### src/rtl/instr_encoder_if.sv
// Handshake bundle between a field-set producer, the instruction encoder
// and instruction memory.
interface instr_encoder_if #(
    parameter int ADDR_W = 6
);
    logic              in_valid;
    logic              in_ready;
    logic [2:0]        fmt;
    logic [6:0]        opcode;
    logic [2:0]        funct3;
    logic [6:0]        funct7;
    logic [4:0]        rd;
    logic [4:0]        rs1;
    logic [4:0]        rs2;
    logic [31:0]       imm;
    logic              out_valid;
    logic              out_ready;
    logic [31:0]       instr;
    logic [ADDR_W-1:0] addr;
    logic [ADDR_W:0]   count;
    logic              mem_full;
    logic              fmt_err;

    modport master (
        output in_valid, fmt, opcode, funct3, funct7,
        output rd, rs1, rs2, imm, out_ready,
        input  in_ready, out_valid, instr, addr,
        input  count, mem_full, fmt_err
    );

    modport slave (
        input  in_valid, fmt, opcode, funct3, funct7,
        input  rd, rs1, rs2, imm, out_ready,
        output in_ready, out_valid, instr, addr,
        output count, mem_full, fmt_err
    );
endinterface

### src/rtl/instr_encoder.sv
// RV32I field packer: encodes field sets into instruction words and
// streams them with sequential word addresses into instruction memory.
module instr_encoder #(
    parameter int                ADDR_W    = 6,
    parameter logic [ADDR_W-1:0] BASE_ADDR = '0
) (
    input  logic            clk,
    input  logic            reset,
    input  logic            clear,
    instr_encoder_if.slave  io_bus
);
    localparam logic [ADDR_W:0] DEPTH_C = {1'b1, {ADDR_W{1'b0}}};
    localparam logic [ADDR_W:0] CNT_ONE = (ADDR_W + 1)'(1);
    localparam logic [ADDR_W-1:0] ADR_ONE = ADDR_W'(1);

    logic              r_valid;
    logic [31:0]       r_instr;
    logic [ADDR_W-1:0] r_addr;
    logic [ADDR_W:0]   r_count;
    logic              r_err;

    logic              w_full;
    logic              w_ready;
    logic              w_accept;
    logic              w_hs;
    logic              w_legal;
    logic [31:0]       w_word;
    logic [31:0]       w_imm;
    logic [ADDR_W:0]   w_used;

    assign w_imm    = io_bus.imm;
    // A pending word already owns a memory slot.
    assign w_used   = r_count + {{ADDR_W{1'b0}}, r_valid};
    assign w_full   = (w_used == DEPTH_C);
    assign w_ready  = !w_full && (!r_valid || io_bus.out_ready);
    assign w_accept = io_bus.in_valid && w_ready;
    assign w_hs     = r_valid && io_bus.out_ready;

    always_comb begin
        w_word  = '0;
        w_legal = 1'b1;
        case (io_bus.fmt)
            3'd0: w_word = {io_bus.funct7, io_bus.rs2, io_bus.rs1,
                            io_bus.funct3, io_bus.rd, io_bus.opcode};
            3'd1: w_word = {w_imm[11:0], io_bus.rs1, io_bus.funct3,
                            io_bus.rd, io_bus.opcode};
            3'd2: w_word = {w_imm[11:5], io_bus.rs2, io_bus.rs1,
                            io_bus.funct3, w_imm[4:0], io_bus.opcode};
            3'd3: w_word = {w_imm[12], w_imm[10:5], io_bus.rs2,
                            io_bus.rs1, io_bus.funct3, w_imm[4:1],
                            w_imm[11], io_bus.opcode};
            3'd4: w_word = {w_imm[31:12], io_bus.rd, io_bus.opcode};
            3'd5: w_word = {w_imm[20], w_imm[10:1], w_imm[11],
                            w_imm[19:12], io_bus.rd, io_bus.opcode};
            default: w_legal = 1'b0;
        endcase
    end

    always_ff @(posedge clk or posedge reset) begin
        if (reset) begin
            r_valid <= 1'b0;
            r_instr <= '0;
            r_addr  <= BASE_ADDR;
            r_count <= '0;
            r_err   <= 1'b0;
        end else if (clear) begin
            r_valid <= 1'b0;
            r_instr <= '0;
            r_addr  <= BASE_ADDR;
            r_count <= '0;
            r_err   <= 1'b0;
        end else begin
            if (w_hs) begin
                r_count <= r_count + CNT_ONE;
                r_addr  <= r_addr + ADR_ONE;
            end
            // A same-edge accept refills the register for full throughput.
            if (w_accept && w_legal) begin
                r_valid <= 1'b1;
                r_instr <= w_word;
            end else if (w_hs) begin
                r_valid <= 1'b0;
            end
            if (w_accept && !w_legal) begin
                r_err <= 1'b1;
            end
        end
    end

    assign io_bus.in_ready  = w_ready;
    assign io_bus.out_valid = r_valid;
    assign io_bus.instr     = r_instr;
    assign io_bus.addr      = r_addr;
    assign io_bus.count     = r_count;
    assign io_bus.mem_full  = w_full;
    assign io_bus.fmt_err   = r_err;
endmodule

### src/flat_wrapper.sv
// flat-port wrapper written by rule: the top's interface ports become plain ports
module instr_encoder_flat 
#(
    parameter int                ADDR_W    = 6,
    parameter logic [ADDR_W-1:0] BASE_ADDR = '0
)
  (clk, reset, clear, io_bus_in_valid, io_bus_fmt, io_bus_opcode, io_bus_funct3, io_bus_funct7, io_bus_rd, io_bus_rs1, io_bus_rs2, io_bus_imm, io_bus_out_ready, io_bus_in_ready, io_bus_out_valid, io_bus_instr, io_bus_addr, io_bus_count, io_bus_mem_full, io_bus_fmt_err);
  instr_encoder_if #(.ADDR_W(ADDR_W)) io_bus_i ();
  input  logic clk;
  input  logic reset;
  input  logic clear;
  input wire logic [$bits(io_bus_i.in_valid)-1:0] io_bus_in_valid;
  input wire logic [$bits(io_bus_i.fmt)-1:0] io_bus_fmt;
  input wire logic [$bits(io_bus_i.opcode)-1:0] io_bus_opcode;
  input wire logic [$bits(io_bus_i.funct3)-1:0] io_bus_funct3;
  input wire logic [$bits(io_bus_i.funct7)-1:0] io_bus_funct7;
  input wire logic [$bits(io_bus_i.rd)-1:0] io_bus_rd;
  input wire logic [$bits(io_bus_i.rs1)-1:0] io_bus_rs1;
  input wire logic [$bits(io_bus_i.rs2)-1:0] io_bus_rs2;
  input wire logic [$bits(io_bus_i.imm)-1:0] io_bus_imm;
  input wire logic [$bits(io_bus_i.out_ready)-1:0] io_bus_out_ready;
  output wire logic [$bits(io_bus_i.in_ready)-1:0] io_bus_in_ready;
  output wire logic [$bits(io_bus_i.out_valid)-1:0] io_bus_out_valid;
  output wire logic [$bits(io_bus_i.instr)-1:0] io_bus_instr;
  output wire logic [$bits(io_bus_i.addr)-1:0] io_bus_addr;
  output wire logic [$bits(io_bus_i.count)-1:0] io_bus_count;
  output wire logic [$bits(io_bus_i.mem_full)-1:0] io_bus_mem_full;
  output wire logic [$bits(io_bus_i.fmt_err)-1:0] io_bus_fmt_err;
  assign io_bus_i.in_valid = io_bus_in_valid;
  assign io_bus_i.fmt = io_bus_fmt;
  assign io_bus_i.opcode = io_bus_opcode;
  assign io_bus_i.funct3 = io_bus_funct3;
  assign io_bus_i.funct7 = io_bus_funct7;
  assign io_bus_i.rd = io_bus_rd;
  assign io_bus_i.rs1 = io_bus_rs1;
  assign io_bus_i.rs2 = io_bus_rs2;
  assign io_bus_i.imm = io_bus_imm;
  assign io_bus_i.out_ready = io_bus_out_ready;
  assign io_bus_in_ready = io_bus_i.in_ready;
  assign io_bus_out_valid = io_bus_i.out_valid;
  assign io_bus_instr = io_bus_i.instr;
  assign io_bus_addr = io_bus_i.addr;
  assign io_bus_count = io_bus_i.count;
  assign io_bus_mem_full = io_bus_i.mem_full;
  assign io_bus_fmt_err = io_bus_i.fmt_err;
  instr_encoder #(.ADDR_W(ADDR_W), .BASE_ADDR(BASE_ADDR)) u_core (.clk(clk), .reset(reset), .clear(clear), .io_bus(io_bus_i));
endmodule
### config.mk
export PLATFORM = ihp-sg13g2
export DESIGN_NAME = instr_encoder_flat
export DESIGN_NICKNAME = d
export VERILOG_FILES = /design/src/rtl/instr_encoder_if.sv /design/src/rtl/instr_encoder.sv /design/src/flat_wrapper.sv
export SDC_FILE = /design/constraint.sdc
export NUM_CORES = 1
export LEC_CHECK = 0
export ABC_CLOCK_PERIOD_IN_PS = 2150
export BUFFER_PORTS_ARGS = -buffer_cell sg13g2_buf_4
export CORE_MARGIN = 17
export CORE_UTILIZATION = 54
export CTS_CLUSTER_SIZE = 7
export DETAILED_ROUTE_END_ITERATION = 6
export GPL_TIMING_DRIVEN = 0
export HOLD_SLACK_MARGIN = 0.03
export PLACE_DENSITY = 0.88
export SLEW_MARGIN = 0
export SYNTH_ARGS = -nofsm -noshare
export SYNTH_HDL_FRONTEND = slang
export SYNTH_SLANG_ARGS = --single-unit
### constraint.sdc
create_clock -name clk -period 2.15 [get_ports clk]
set_input_delay 0.43 -clock clk [delete_from_list [all_inputs] [get_ports clk]]
set_output_delay 0.43 -clock clk [all_outputs]
set_load 0.05 [all_outputs]
# == Word-level counts from Yosys, hierarchy flattened ==
# Index checks and enable logic that the tools add are counted.
# classes
n_addsub,3
multipliers,0
div,0
n_lt_le_gt_ge,0
n_eq_ne,6
shift,0
n_mux,13
n_bitwise,0
n_reduce_logical,15
# op_table
op,count
$pmux 32 s6,1
$mux 32,2
$mux 7,2
$mux 6,2
$add 7x1->7,1
$add 7x1->7 const B,1
$eq 7x7->1 const B,1
$add 6x1->6 const B,1
$eq 3x2->1 const B,2
$eq 3x3->1 const B,2
$mux 1,6
$reduce_bool 2->1,3
$reduce_or 6->1,1
$logic_and 1x1->1,5
$eq 3x1->1 const B,1
$logic_not 1->1,3
$logic_not 3->1,1
$reduce_bool 3->1,1
$logic_or 1x1->1,1
# totals
reg_bits,47
latch_bits,0
mem_bits_rw,0
romBits,0
in_bits,72
out_inout_bits,49
word_cells,42
memories,0

# == Logic depth before layout (Yosys ltp) ==
# Gate-level depths: netlist (run 1).
# depth
word_depth,8
ltp_mapped,8

# == Worst setup path before layout (run 1) ==
# Ideal clock, no wire load.
# synth_timing
kind,register to output
startpoint,register u_core.r_count[2] (netlist: u_core.io_bus.count[2])
endpoint,output io_bus_in_ready
arrival_ns,0.949
required_time_ns,1.720
path_slack_ns,0.771
path_stages_with_launch,4
cell_sequence,dfrbpq_1 > nand2_1 > or4_2 > and3_1
# synth_via
elab_chain_cells,4
# synth_rtl
item,line_no,rtl
start: declaration,instr_encoder.sv:19,logic [ADDR_W:0] r_count;
start signal: assignment,instr_encoder.sv:74,r_count <= r_count + CNT_ONE;
$add 7x1->7,instr_encoder.sv:33,"assign w_used = r_count + {{ADDR_W{1'b0}}, r_valid};"
$eq 7x7->1,instr_encoder.sv:34,assign w_full = (w_used == DEPTH_C);
$logic_not 1->1,instr_encoder.sv:35,assign w_ready = !w_full && (!r_valid || io_bus.out_ready);
$logic_and 1x1->1,instr_encoder.sv:35,
end: declaration,flat_wrapper.sv:22,output wire logic [$bits(io_bus_i.in_ready)-1:0] io_bus_in_ready;
# No other way between the ends.

# == Worst setup path in the final report (run 1) ==
# layout_timing
startpoint,input io_bus_fmt[2]
endpoint,register u_core.r_instr[8] (netlist: u_core.io_bus.instr[8])
# layout_via
elab_chain_cells,5
elab_cells_between_ends,13
cone_classes,eq/ne: 5; mux: 4; reduce/logical: 4
# layout_rtl
item,line_no,rtl
start: declaration,flat_wrapper.sv:13,input wire logic [$bits(io_bus_i.fmt)-1:0] io_bus_fmt;
$eq 3x1->1 (tied with other cells),instr_encoder.sv:42,case (io_bus.fmt)
$reduce_or 6->1 (no source line),--,
$mux 1,instr_encoder.sv:42,
$logic_and 1x1->1,instr_encoder.sv:78,if (w_accept && w_legal) begin
$reduce_bool 2->1 (no source line),--,
end signal: assignment,instr_encoder.sv:80,r_instr <= w_word;
end: declaration,instr_encoder.sv:17,logic [31:0] r_instr;
# Several ways; a longest one is shown, not always the timed one. The select of a mux whose other input is x is not followed.
# A chain may end at the register's enable or synchronous reset.

==> flow_results.org, run 1 <==
** Route
- Wire per inst :: 29.6 µm
- The routed layout has 2,518 vias.
- Wires add up to 12,600 µm.
- Iteration count of the initial detailed-routing pass :: 4
- Using the TritonRoute via totals, the vias-per-cell ratio works out to 5.91.
- Metal3 routed WL :: roughly 5600 µm
- For this run, design rule violations remaining after detail routing come to 0.
- Summed over all nets, wire length on Metal4 after detailed routing comes to 533 µm.
- The count of nets left with antenna violations once routing finished came out at 0.
- The detailed router finished its first iteration with 102 violations.
- Metal2 routed wirelength after detailed routing :: between 6000 and 7000 µm

** Clocking
- The H-tree generated during clock tree synthesis spans 3 levels.
- In this run, CTS created clock tree buffers numbering 9.
- The number of setup buffers added after CTS is 0.
- The later pin in the worst-skew pair is clocked with a latency of 0.24 ns.
- Clk pin slew, worst setup/hold paths :: ~0.050 ns
- Sink count of the clock tree :: 47
- Number of instances resized during post-cts repair :: 0
- The tree is rooted in a sg13g2_buf_4.
- In this run, post-CTS hold repair placed 0 buffers.
- Clock tree from TritonCTS :: built
- Maximum clock insertion buffer count :: 2

** Setup path
- Crit path required time :: 2.24 ns
- In this run the worst path has a maximum fanout of 8.
- Data arrival time at the worst-slack endpoint :: 1.97 ns
- Worst setup startpoint :: io_bus_fmt[2]
- Nature of the critical path endpoint :: flop
- End of the worst register-to-register path :: u_core.io_bus.instr[21]
- The worst setup path is launched from an input port.
- Crit Path Category :: in2reg
- Startpoint of the lowest-slack register-to-register path :: u_core.io_bus.out_valid
- Measured in cells, the most critical reg-to-reg path has a length of 9.
- In this run the register-to-register setup slack is 0.44 ns.

** Pwr
- Power per cell area :: 293 nW/µm²
- Total leakage power :: 162 nW
- Sw power :: 0.437 mW
- Internal power comes to ~1.6 mW.
- VDD IR-drop max :: approximately 3.4 mV
- Part of the power in registers :: 62.2%
- Switching fraction of total power :: between 20% and 30%
- Combinational logic is responsible for 20.3% of the overall power.
- The clock network is responsible for 17.5% of the overall power.

** Final layout
- Synth-to-layout area growth :: 41.8%
- Total area of multi-input combinational cells :: between 2000 and 2500 µm²
- Filler cell count :: between 300 and 400
- Post-route insts no fill :: 426
- Fraction of layout instances using a drive strength above 1 :: 43.4%
- For this run, the post-layout net count is about 500.
- Summing all flip-flop and latch instances after layout gives 2300 µm².
- Antenna fix cells :: 0

** Synthesis
- Synthesized instance count :: about 270
- In this run the cell area of the synthesized design comes to 4870 µm².
- Synthesis inferred 47 register bits.
- When the netlist entered floorplanning its net count stood at between 300 and 400.
- For this run, the number of Yosys warnings is 1.
- Sequential cell area fraction in the yosys report :: 47.3%
- Distinct cell type count of the synthesized netlist :: 33
- A synthesized cell averages 17.9 µm².

** Placed design
- Count of buffers from port buffering :: 118
- Detailed placement ended at an HPWL of 10,400 µm.
- Worst slack at placement :: 0.0330 ns
- After detailed placement, the design holds a cell count of 416.
- At the end of routability-driven placement, the weighted congestion stood at 0.573.

** STA
- In the final timing run, aggregate negative setup slack is 0 ns.
- Pins over their fanout limit :: 0
- Setup repair after global routing left no endpoint under its margin.
- The final critical path takes up 87.5% of the cycle.
- Final-report setup violation count :: 0
- For the final database, setup skew stands at 0.00847 ns.
- Transition time at the pin with the least slew margin :: 0.277 ns
- Fmax :: 0.531 GHz
- Counting I/O delays and the setup requirement, the final critical path takes 1.88 ns.
- Final-report max-slew violation count :: 0
- Final-report hold violation count :: 0
- The worst path meets setup with 0.268 ns of slack.
- Relative slew margins :: 89.0%

** Global route
- GRT Util Overall :: 10.7%
- Maximum number of pins on one net before global-route repair :: 9
- Global routing finished with a remaining overflow of 0.
- The number of antenna violations at the first check in global routing is 0.
- The first global-routing pass estimated ~19,000 µm of wire.
- Vias in the first global route :: 2,659

** Worst hold path
- The path class of the tightest hold or removal check is reg2reg.
- In this run the most critical hold path is launched from u_core.io_bus.fmt_err.
- The worst hold path passes through 2 cells.
- Hold Crit Endpoint :: u_core.io_bus.fmt_err

** Die
- Area of the die :: approximately 17,000 µm²
- Chip height :: 129 µm
- In this run the standard cell core region covers 8580 µm².
- Number of tap cells added at floorplan :: 0
- Die Span X :: around 130 µm
- The floorplan has 24 rows.
- For this configuration, the core starts out at a cell density of 56.8%.
- During I/O placement, the number of pins put on the boundary was 121.

** Flow run
- Max-capacitance violation count :: 0

** Run status
- The run finished with clean final reports.
## metrics by stage
step                utilization (%)  hold WS (ns)  area (µm²)  total power [mW]
floorplan                         -         0.413        4870              1.50
global placement               76.7         0.282        6580              1.67
detailed placement             78.9         0.291        6770              1.69
CTS                            80.5         0.306        6910              2.03
global route                   80.5         0.318        6910              2.09
finish                         80.5         0.303        6910              2.02
## critical path, stage by stage
cell	delay (ns)
sg13g2_buf_4	0.06
sg13g2_buf_1	0.19
sg13g2_nand2_1	0.09
sg13g2_and3_1	0.15
sg13g2_and3_2	0.17
sg13g2_buf_8	0.08
sg13g2_buf_1	0.23
sg13g2_buf_16	0.14
sg13g2_buf_1	0.24
sg13g2_nor2_2	0.07
sg13g2_nor3_1	0.12
## worst max path at each step
stage	to	slack, ns	cells past startpoint
global route	u_core.io_bus.instr[8]	0.17	11
detailed placement	u_core.io_bus.instr[8]	0.03	11
finish	u_core.io_bus.instr[8]	0.27	11
floorplan	u_core.io_bus.addr[0]	0.69	1
CTS	u_core.io_bus.instr[8]	0.28	11
global placement	u_core.io_bus.instr[10]	0.30	2
## cells in the mapped netlist
master            n  area share [%]
sg13g2_nand3_1    2            0.37
sg13g2_buf_4      5             1.5
sg13g2_buf_8      6             2.9
sg13g2_a21oi_1   14             2.6
sg13g2_nand2b_1   2            0.37
sg13g2_nor2b_1    7             1.3
sg13g2_mux2_1    15             5.6
sg13g2_nand2_2   11             2.5
sg13g2_dfrbpq_1  47              47
sg13g2_and3_2     1            0.26
sg13g2_buf_16     1            0.93
sg13g2_buf_1      5            0.75
sg13g2_nor2_2    10             2.2
sg13g2_and3_1     2            0.52
sg13g2_inv_1      9             1.0
sg13g2_o21ai_1   12             2.2
sg13g2_xnor2_1    7             2.1
sg13g2_nor3_2    10             3.4
sg13g2_nor2b_2    1            0.26
sg13g2_nor2_1    30             4.5
sg13g2_nor3_1    12             2.2
sg13g2_and2_1     1            0.19
sg13g2_a221oi_1  13             3.9
sg13g2_a22oi_1   13             2.9
sg13g2_or4_2      1            0.34
sg13g2_a21oi_2    7             2.1
sg13g2_nand2_1   11             1.6
sg13g2_xor2_1     6             1.8
sg13g2_nor4_2     1            0.45
sg13g2_nand4_1    5             1.1
sg13g2_buf_2      3            0.56
sg13g2_or2_1      1            0.19
sg13g2_inv_2      1            0.15
## placed cells by master (no fill, tap or decap), types with 11 or more instances in the layout
cell type,n
sg13g2_buf_4,132
sg13g2_dfrbpq_1,47
sg13g2_buf_1,31
sg13g2_nor2_1,30
sg13g2_mux2_1,15
sg13g2_a21oi_1,14
sg13g2_a221oi_1,13
sg13g2_a22oi_1,13
sg13g2_nor3_1,12
sg13g2_o21ai_1,12
sg13g2_nand2_1,11
sg13g2_nand2_2,11
## registers in the layout, summed over array words and instances, names as in the netlist
| name | flops |
|---|---|
| u_core.io_bus.instr | 32 |
| u_core.io_bus.fmt_err | 1 |
| u_core.io_bus.out_valid | 1 |
| u_core.io_bus.count | 7 |
| u_core.io_bus.addr | 6 |
## layout make-up
| cell class | count | share of cell area, % |
|---|---|---|
| clock inverter | 1 | 0.0788 |
| buffer | 20 | 4.68 |
| clock buffer | 9 | 1.89 |
| timing repair buffer | 144 | 27.5 |
| inverter | 10 | 0.814 |
| multi-input combinational | 195 | 31.7 |
| sequential | 47 | 33.3 |
## per-layer routing
metal	track usage (%)	up-vias	share of wire, %
Metal1	-	1309	-
Metal2	26.9	1135	52
Metal3	16.2	74	44
Metal4	0.977	0	4.2
Metal5	0	-	0
## cells by family (layout without fill, tap and decap cells)
family / after synthesis / after routing / synth area share (%)
AOI/OAI and AO/OA: 59 / 59 / 13.7
xor gates and xnor gates: 13 / 13 / 3.88
buffers and inverters: 30 / 184 / 7.79
DFF: 47 / 47 / 47.3
muxes: 15 / 15 / 5.59
and+or+nand+nor: 108 / 108 / 21.8
## power groups by stage
stage | logic [mW] | registers [mW] | clock network [mW]
floorplan | 0.153 | 1.35 | 0
global placement | 0.391 | 1.28 | 0
detailed placement | 0.412 | 1.27 | 0
CTS | 0.414 | 1.26 | 0.360
global route | 0.438 | 1.26 | 0.390
finish | 0.411 | 1.26 | 0.354
No activity file was read; power rests on OpenSTA's default activity.
==> run 2: changes to the inputs <==
--- a/config.mk
+++ b/config.mk
@@ -5,15 +5,15 @@
 export SDC_FILE = /design/constraint.sdc
 export NUM_CORES = 1
 export LEC_CHECK = 0
-export ABC_CLOCK_PERIOD_IN_PS = 2150
+export ABC_CLOCK_PERIOD_IN_PS = 1900
 export BUFFER_PORTS_ARGS = -buffer_cell sg13g2_buf_4
 export CORE_MARGIN = 17
-export CORE_UTILIZATION = 54
+export CORE_UTILIZATION = 50
 export CTS_CLUSTER_SIZE = 7
 export DETAILED_ROUTE_END_ITERATION = 6
 export GPL_TIMING_DRIVEN = 0
 export HOLD_SLACK_MARGIN = 0.03
-export PLACE_DENSITY = 0.88
+export PLACE_DENSITY = 0.82
 export SLEW_MARGIN = 0
 export SYNTH_ARGS = -nofsm -noshare
 export SYNTH_HDL_FRONTEND = slang
==> constraint.sdc (replaced) <==
create_clock -name clk -period 1.9 [get_ports clk]
set_input_delay 0.38 -clock clk [delete_from_list [all_inputs] [get_ports clk]]
set_output_delay 0.38 -clock clk [all_outputs]
set_load 0.05 [all_outputs]
==> run 2 against run 1 <==
Compared with the run above: power is 13% higher; combinational power grew 14%; cell count increased by 0.23%; cell area up 0.13%; largest cell class unchanged.
==> flow_results.org, run 2 (synthesis results as in run 1) <==
** Route
- The post-route antenna net violation count came to 0 (unchanged).
- The Metal3 wirelength from detailed routing came to 5770 µm (+3.7%).
- The remaining routing DRC violations came to 0 (unchanged).
- The average wire per cell in the routed design is 29.1 µm (-1.5%).
- The total via count after detailed routing was 2,549 (+1.2%).
- Detailed Route Iter0 Violations :: 167 (+64%)
- The total detailed-routing wirelength is 12,400 µm (-1.3%).
- Number of vias per cell :: 5.97 (+0.99%)
- Metal4 wirelength from detailed routing :: 352 µm (-34%)
- Iteration count of the initial detailed-routing pass :: 4 (unchanged)
- The wire length the detailed router placed on Metal2 came to 6290 µm (-3.4%).

** Setup path
- The required arrival time at the worst endpoint is 2.01 ns (-0.23 ns).
- The worst reg-to-reg setup slack was 0.21 ns (-0.23 ns).
- Worst stage delay on the critical path :: 0.24 ns (about the same)
- Crit Path Category :: in2reg
- CP Cell Sequence :: buf_4, buf_1, nand2_1, and3_1, and3_2, buf_8, buf_1, buf_8, buf_1, nand2_2, a21oi_2
- Crit-path max FO :: 8 (unchanged)
- The slowest stage of the critical path is the sg13g2_buf_1 cell.
- Crit path top cell by count :: sg13g2_buf_1
- The worst setup path is captured at a flop.
- The arrival time reported for the critical path endpoint is 1.83 ns (-0.14 ns).
- STA classifies the critical path startpoint as an input port.
- In this run the worst setup path begins at io_bus_fmt[2].
- In this run the critical register-to-register path is launched from u_core.io_bus.count[2].

** Placed design
- Count of buffers from port buffering :: 118 (unchanged)
- Final estimated routing congestion in global placement :: 0.568 (-0.92%)
- Instance area after placement :: 6780 µm² (+0.11%)
- The post-DP HPWL is 10,300 µm (-0.98%).

** Die
- Chip height :: 133 µm (+2.9%)
- The row count came to 25 (+4.2%).
- Area of the die :: 17,600 µm² (+5.9%)
- Top Ports :: 121 (unchanged)
- The starting density of the core came to 52.4% (-4.4 points).
- The placeable core area is 9300 µm² (+8.4%).
- The number of tapcells was 0 (unchanged).
- The width of the die was 133 µm (+2.9%).

** Clocking
- The clock-pin slew of the registers on the worst-case setup and hold paths was 0.04 ns (about the same).
- Sink count of the clock tree :: 47 (unchanged)
- The total CTS buffers came to 9 (unchanged).
- TritonCTS built the clock tree.
- The hold-fix buffer count after cts came to 0 (unchanged).
- CTS H-tree depth :: 3 (unchanged)
- Maximum clock insertion buffer count :: 2 (unchanged)
- Clock root buffer master :: sg13g2_buf_4
- Source-to-sink clock delay at the later pin of the worst-skew pair :: 0.24 ns (about the same)

** STA
- Relative slew margins :: 89.1% (+0.14 points)
- Final-report setup violation count :: 0 (unchanged)
- Shortest clock period the worst path allows after layout :: 1.72 ns
- The number of max-slew violations in the final report came to 0 (unchanged).
- The clock skew came to 0.00875 ns (+0.000282 ns).
- The number of max-fanout violations in the final report is 0 (unchanged).
- Final-report hold violation count :: 0 (unchanged)
- Timing would allow up to 0.582 GHz.
- The total negative slack for setup checks came to 0 ns (unchanged).
- After layout, the worst path uses between 90 and 100% of the clock period.
- The measured slew at the worst slew-check pin is 0.273 ns (-0.00350 ns).
- Setup repair after global routing left no endpoint under its margin.

** Final layout
- The post-layout utilization of the core came to 74.4% (-6.1 points).
- Nets :: 500 (+0.20%)
- The flip-flop count of the largest register after layout came to 32 (unchanged).
- Antenna fix cells :: 0 (unchanged)
- Most common library cell in the layout ignoring fill and taps :: sg13g2_buf_4
- In the layout the commonest cells are 132 x sg13g2_buf_4, 47 x sg13g2_dfrbpq_1, 31 x sg13g2_buf_1.
- Final instance area :: 6920 µm² (+0.13%)
- Synth-to-layout area growth :: 42.0%
- Fraction of layout instances using a drive strength above 1 :: 43.6% (+0.13 points)

** Worst hold path
- Worst hold path startpoint :: u_core.io_bus.instr[3]
- In this run the worst hold path is classified as reg2reg.

** Run status
- Run status :: finished, final reports clean

** Pwr
- Power per cell area :: 330 nW/µm² (+13%)
- The leakage power came to 208 nW (+28%).
- VDD IR-drop max :: 4.67 mV (+36%)

** Global route
- The global-route congestion overflow total came to 0 (unchanged).
- Initial antenna violation count :: 0 (unchanged)
- GRT Util Overall :: 9.88% (-0.81 points)
- The number of global-route vias before repair is 2,807 (+5.6%).
- The maximum number of pins on one net before global-route repair was 9 (unchanged).
- The first-pass GRT wire length was 19,300 µm (+0.79%).

** Flow run
- Max-capacitance violation count :: 0 (unchanged)
## run 2: power breakdown
part	switching, mW	total (mW)	internal [mW]
Clock	0.214	0.389	0.176
Sequential	0.0251	1.43	1.40
Combinational	0.246	0.467	0.221
Total	0.485	2.28	1.80
## run 2: final timing paths
check,end,cells after the start
min in group asynchronous,u_core.io_bus.instr[22],4
max reg2reg,u_core.io_bus.instr[17],9
min reg2reg,u_core.io_bus.instr[3],2
max,u_core.io_bus.instr[0],11
min,u_core.io_bus.instr[3],2
max in group asynchronous,u_core.io_bus.instr[13],5
## run 2: area by class of cell
class / instances / area (µm²)
Timing Repair Buffer: 145 / 1910
Multi-Input combinational cell: 195 / 2190
Sequential cell: 47 / 2300
Inverter: 10 / 56.2
Clock inverter: 1 / 5.44
Clock buffer: 9 / 131
Fill cell: 420 / 2380
Buffer: 20 / 323
## run 2: worst max-delay path: cells and delay by family
family,cells,cell delay [ns]
buffers and inverters,6,0.90
and+or+nand+nor,4,0.48
AOI/OAI and AO/OA,1,0.06
## run 2: metrics by stage
step           worst slack, ns  total power, mW  hold WS [ns]  std cells
3_3_place_gp             0.104             1.89         0.282        390
4_1_cts                 0.0794             2.29         0.296        427
6_report                 0.181             2.28         0.303        427
5_1_grt                 0.0999             2.36         0.275        427
3_5_place_dp            -0.166             1.91         0.294        417
2_1_floorplan            0.491             1.70         0.413        272
## run 2: timing repair
item	CTS	global route
endpoints found under the hold margin	0	0
resized for setup	0	1
setup buffers	0	0
setup endpoints to repair	0	1
## run 2: metal layers
| layer | track usage [%] | share of wire (%) |
|---|---|---|
| Metal2 | 24.0 | 51 |
| Metal3 | 16.1 | 46 |
| Metal4 | 0.319 | 2.8 |
| Metal5 | 0 | 0.30 |
==> run 3: changes to the inputs <==
--- a/config.mk
+++ b/config.mk
@@ -9,6 +9,7 @@
 export BUFFER_PORTS_ARGS = -buffer_cell sg13g2_buf_4
 export CORE_MARGIN = 17
 export CORE_UTILIZATION = 50
+export CTS_BUF_LIST = sg13g2_buf_16
 export CTS_CLUSTER_SIZE = 7
 export DETAILED_ROUTE_END_ITERATION = 6
 export GPL_TIMING_DRIVEN = 0
==> run 3 against run 2 <==
Compared with the run above: power grew 27%; die area is the same; flip-flop and latch count is the same; first-iteration DRC count shrank 1.8%; maximum frequency shrank 3.8%; via count grew 0.35%; critical endpoint is now u_core.io_bus.instr[17]; highest routed layer unchanged.
==> flow_results.org, run 3 (synthesis results as in run 1) <==
** Die
- The number of tapcells was 0 (unchanged).
- Initial Utilization :: 52.4% (unchanged)
- The row count came to 25 (unchanged).
- Chip height :: 133 µm (unchanged)
- The placeable core area is 9300 µm² (unchanged).
- Area of the die :: 17,600 µm² (unchanged)
- The width of the die is 133 µm (unchanged).
- The top-level port count came to 121 (unchanged).

** Global route
- GRT Util Overall :: 10.0% (+0.15 points)
- First-pass GRT wire length :: 19,500 µm (+1.3%)
- The maximum number of pins on one net before global-route repair was 9 (unchanged).
- Overflow left after global routing :: 0 (unchanged)
- The number of antenna violations at the first check in global routing is 0 (unchanged).
- Vias in the first global route :: 2,807 (unchanged)

** Route
- The via-per-instance ratio came to 5.99 (+0.35%).
- The first-pass detailed-route iteration total was 4 (unchanged).
- The post-route antenna net violation count was 0 (unchanged).
- Detailed Route Iter0 Violations :: 164 (-1.8%)
- The average wire per cell in the routed design is 29.4 µm (+0.83%).
- Sum of routed wire length over all layers :: 12,500 µm (+0.83%)
- The total via count after detailed routing was 2,558 (+0.35%).
- DRC violations left :: 0 (unchanged)

** Worst hold path
- Path class of the lowest-slack min-delay path :: reg2reg

** Run status
- The run finished with clean final reports.

** Setup path
- Worst stage delay on the critical path :: 0.24 ns (about the same)
- The arrival time reported for the critical path endpoint was 1.81 ns (-0.02 ns).
- Crit Path Category :: in2reg
- The worst setup path is launched from an input port.
- Nature of the critical path endpoint :: flop
- Among all stages on the critical path, the largest delay is contributed by sg13g2_buf_1.
- Among the stages of the critical path, the cell type that occurs most often is sg13g2_buf_1.
- CP Cell Sequence :: buf_4, buf_1, nand2_1, and3_1, and3_2, buf_8, buf_2, buf_16, buf_1, nor2_2, nor3_2
- Count of buffering cells on the critical path with inverters included :: 6 (unchanged)
- The maximum fanout encountered on the critical timing path is 8 (unchanged).
- The required arrival time at the worst endpoint is 1.92 ns (-0.09 ns).
- Gate family responsible for the most delay along the worst path :: buffers and inverters

** STA
- Final-report max-slew violation count :: 0 (unchanged)
- The number of max-fanout violations in the final report is 0 (unchanged).
- Sum Neg Setup Slack :: 0 ns (unchanged)
- The number of setup violations in the final report came to 0 (unchanged).
- Setup repair after global routing missed its margin :: false
- The measured slew at the worst slew-check pin was 0.276 ns (+0.00278 ns).
- The clock skew is 0.00161 ns (-0.00714 ns).
- The share of the clock period used by the worst path is 94.0% (+3.5 points).
- Relative slew margins :: 89.0% (-0.11 points)
- Fmax :: 0.560 GHz (-3.8%)
- The shortest clock period the worst path allows after layout was 1.79 ns (+0.0673 ns).
- The count of endpoints failing hold in the final timing report came to 0 (unchanged).

** Final layout
- The number of nets in the layout came to 500 (unchanged).
- Antenna fix cells :: 0 (unchanged)
- Flip-flop count of the largest register after layout :: 32 (unchanged)
- Post-layout utilization of the core :: 77.4% (+3.0 points)
- Synth-to-layout area growth :: 47.7%
- Leaving out fill and tap cells, the most frequent cell in the layout is sg13g2_buf_4.
- The library cells used most frequently in the layout, excluding fill and tap cells, are 123 x sg13g2_buf_4, 47 x sg13g2_dfrbpq_1, 31 x sg13g2_buf_1.
- The proportion of layout cells with a drive suffix above 1 is 43.6% (unchanged).
- Final instance area :: 7190 µm² (+4.0%)

** Clocking
- The maximum number of buffers from clock root to sink came to 2 (unchanged).
- The hold-fix buffer count after cts is 0 (unchanged).
- Clock tree from TritonCTS :: built
- CTS H-tree depth :: 3 (unchanged)
- Sink count of the clock tree :: 47 (unchanged)
- TritonCTS Buffers :: 9 (unchanged)
- The total setup buffers inserted after CTS was 0 (unchanged).
- In this run the clock root is driven by a sg13g2_buf_16.
- The clock latency at the later pin of the worst-skew pair was 0.16 ns (-0.08 ns).
- The clock-pin slew of the registers on the worst-case setup and hold paths was 0.02 ns (-0.02 ns).
- The post-cts gate resize count came to 1 (+1).

** Pwr
- Total leakage power :: 201 nW (-3.1%)
- VDD IR-drop max :: 3.17 mV (-32%)
- The power density normalized to cell area came to 402 nW/µm² (+22%).
- The total power is 2.89 mW (+27%).

** Flow run
- The total of max-cap violations came to 0 (unchanged).

** Placed design
- The routability congestion estimate from global placement came to 0.568 (unchanged).
- Instance area after placement :: 6780 µm² (unchanged)
- The post-DP HPWL was 10,300 µm (unchanged).
- The count of port buffers added during placement is 118 (unchanged).
-- run 3: changes by cell type in the layout (fill, tap and decap cells not counted) --
cell	before	now
sg13g2_buf_16	1	10
sg13g2_buf_4	132	123
-- run 3: layer usage --
layer	global-route usage, %	up-vias	part of all wire (%)	wire length [µm]
Metal3	15.8	47	46	5720
Metal1	-	1310	-	-
Metal2	25.2	1199	52	6460
Metal5	0	-	0.088	11
Metal4	0.239	2	2.8	352
-- run 3: path summary, 6_finish.rpt --
check | from | to | slack, ns | depth (start not counted)
worst max-delay path | io_bus_fmt[2] | u_core.io_bus.instr[17] | 0.11 | 11
worst max register to register | u_core.io_bus.count[2] | u_core.io_bus.instr[17] | 0.21 | 9
min in group asynchronous | reset | u_core.io_bus.count[2] | 0.73 | 4
max in group asynchronous | reset | u_core.io_bus.instr[21] | 0.91 | 5
worst min register to register | u_core.io_bus.instr[1] | u_core.io_bus.instr[1] | 0.30 | 2
worst min-delay path | u_core.io_bus.instr[1] | u_core.io_bus.instr[1] | 0.30 | 2
-- run 3: through the flow --
stage / std cells / hold slack, ns / worst slack [ns]
after floorplan: 272 / 0.413 / 0.491
after global placement: 390 / 0.282 / 0.104
after detailed placement: 417 / 0.294 / -0.166
after CTS: 427 / 0.300 / 0.115
after global routing: 427 / 0.310 / 0.0348
final: 427 / 0.298 / 0.113
-- run 3: cell type report --
class,instances,area (µm²)
Clock inverter,1,5.44
Inverter,10,56.2
Buffer,20,323
Fill cell,390,2100
Clock buffer,9,408
Timing Repair Buffer,145,1910
Sequential cell,47,2300
Multi-Input combinational cell,195,2190
-- run 3: worst register-to-register path, delay by kind of cell (launching register included) --
kind	cells	stage delay [ns]
buf+inv	4	0.61
flops	1	0.25
simple gates	4	0.60
compound gates	1	0.10
-- run 3: power by group --
group / switching, mW / internal, mW
Clock: 0.302 / 0.689
Combinational: 0.246 / 0.220
Sequential: 0.0252 / 1.41
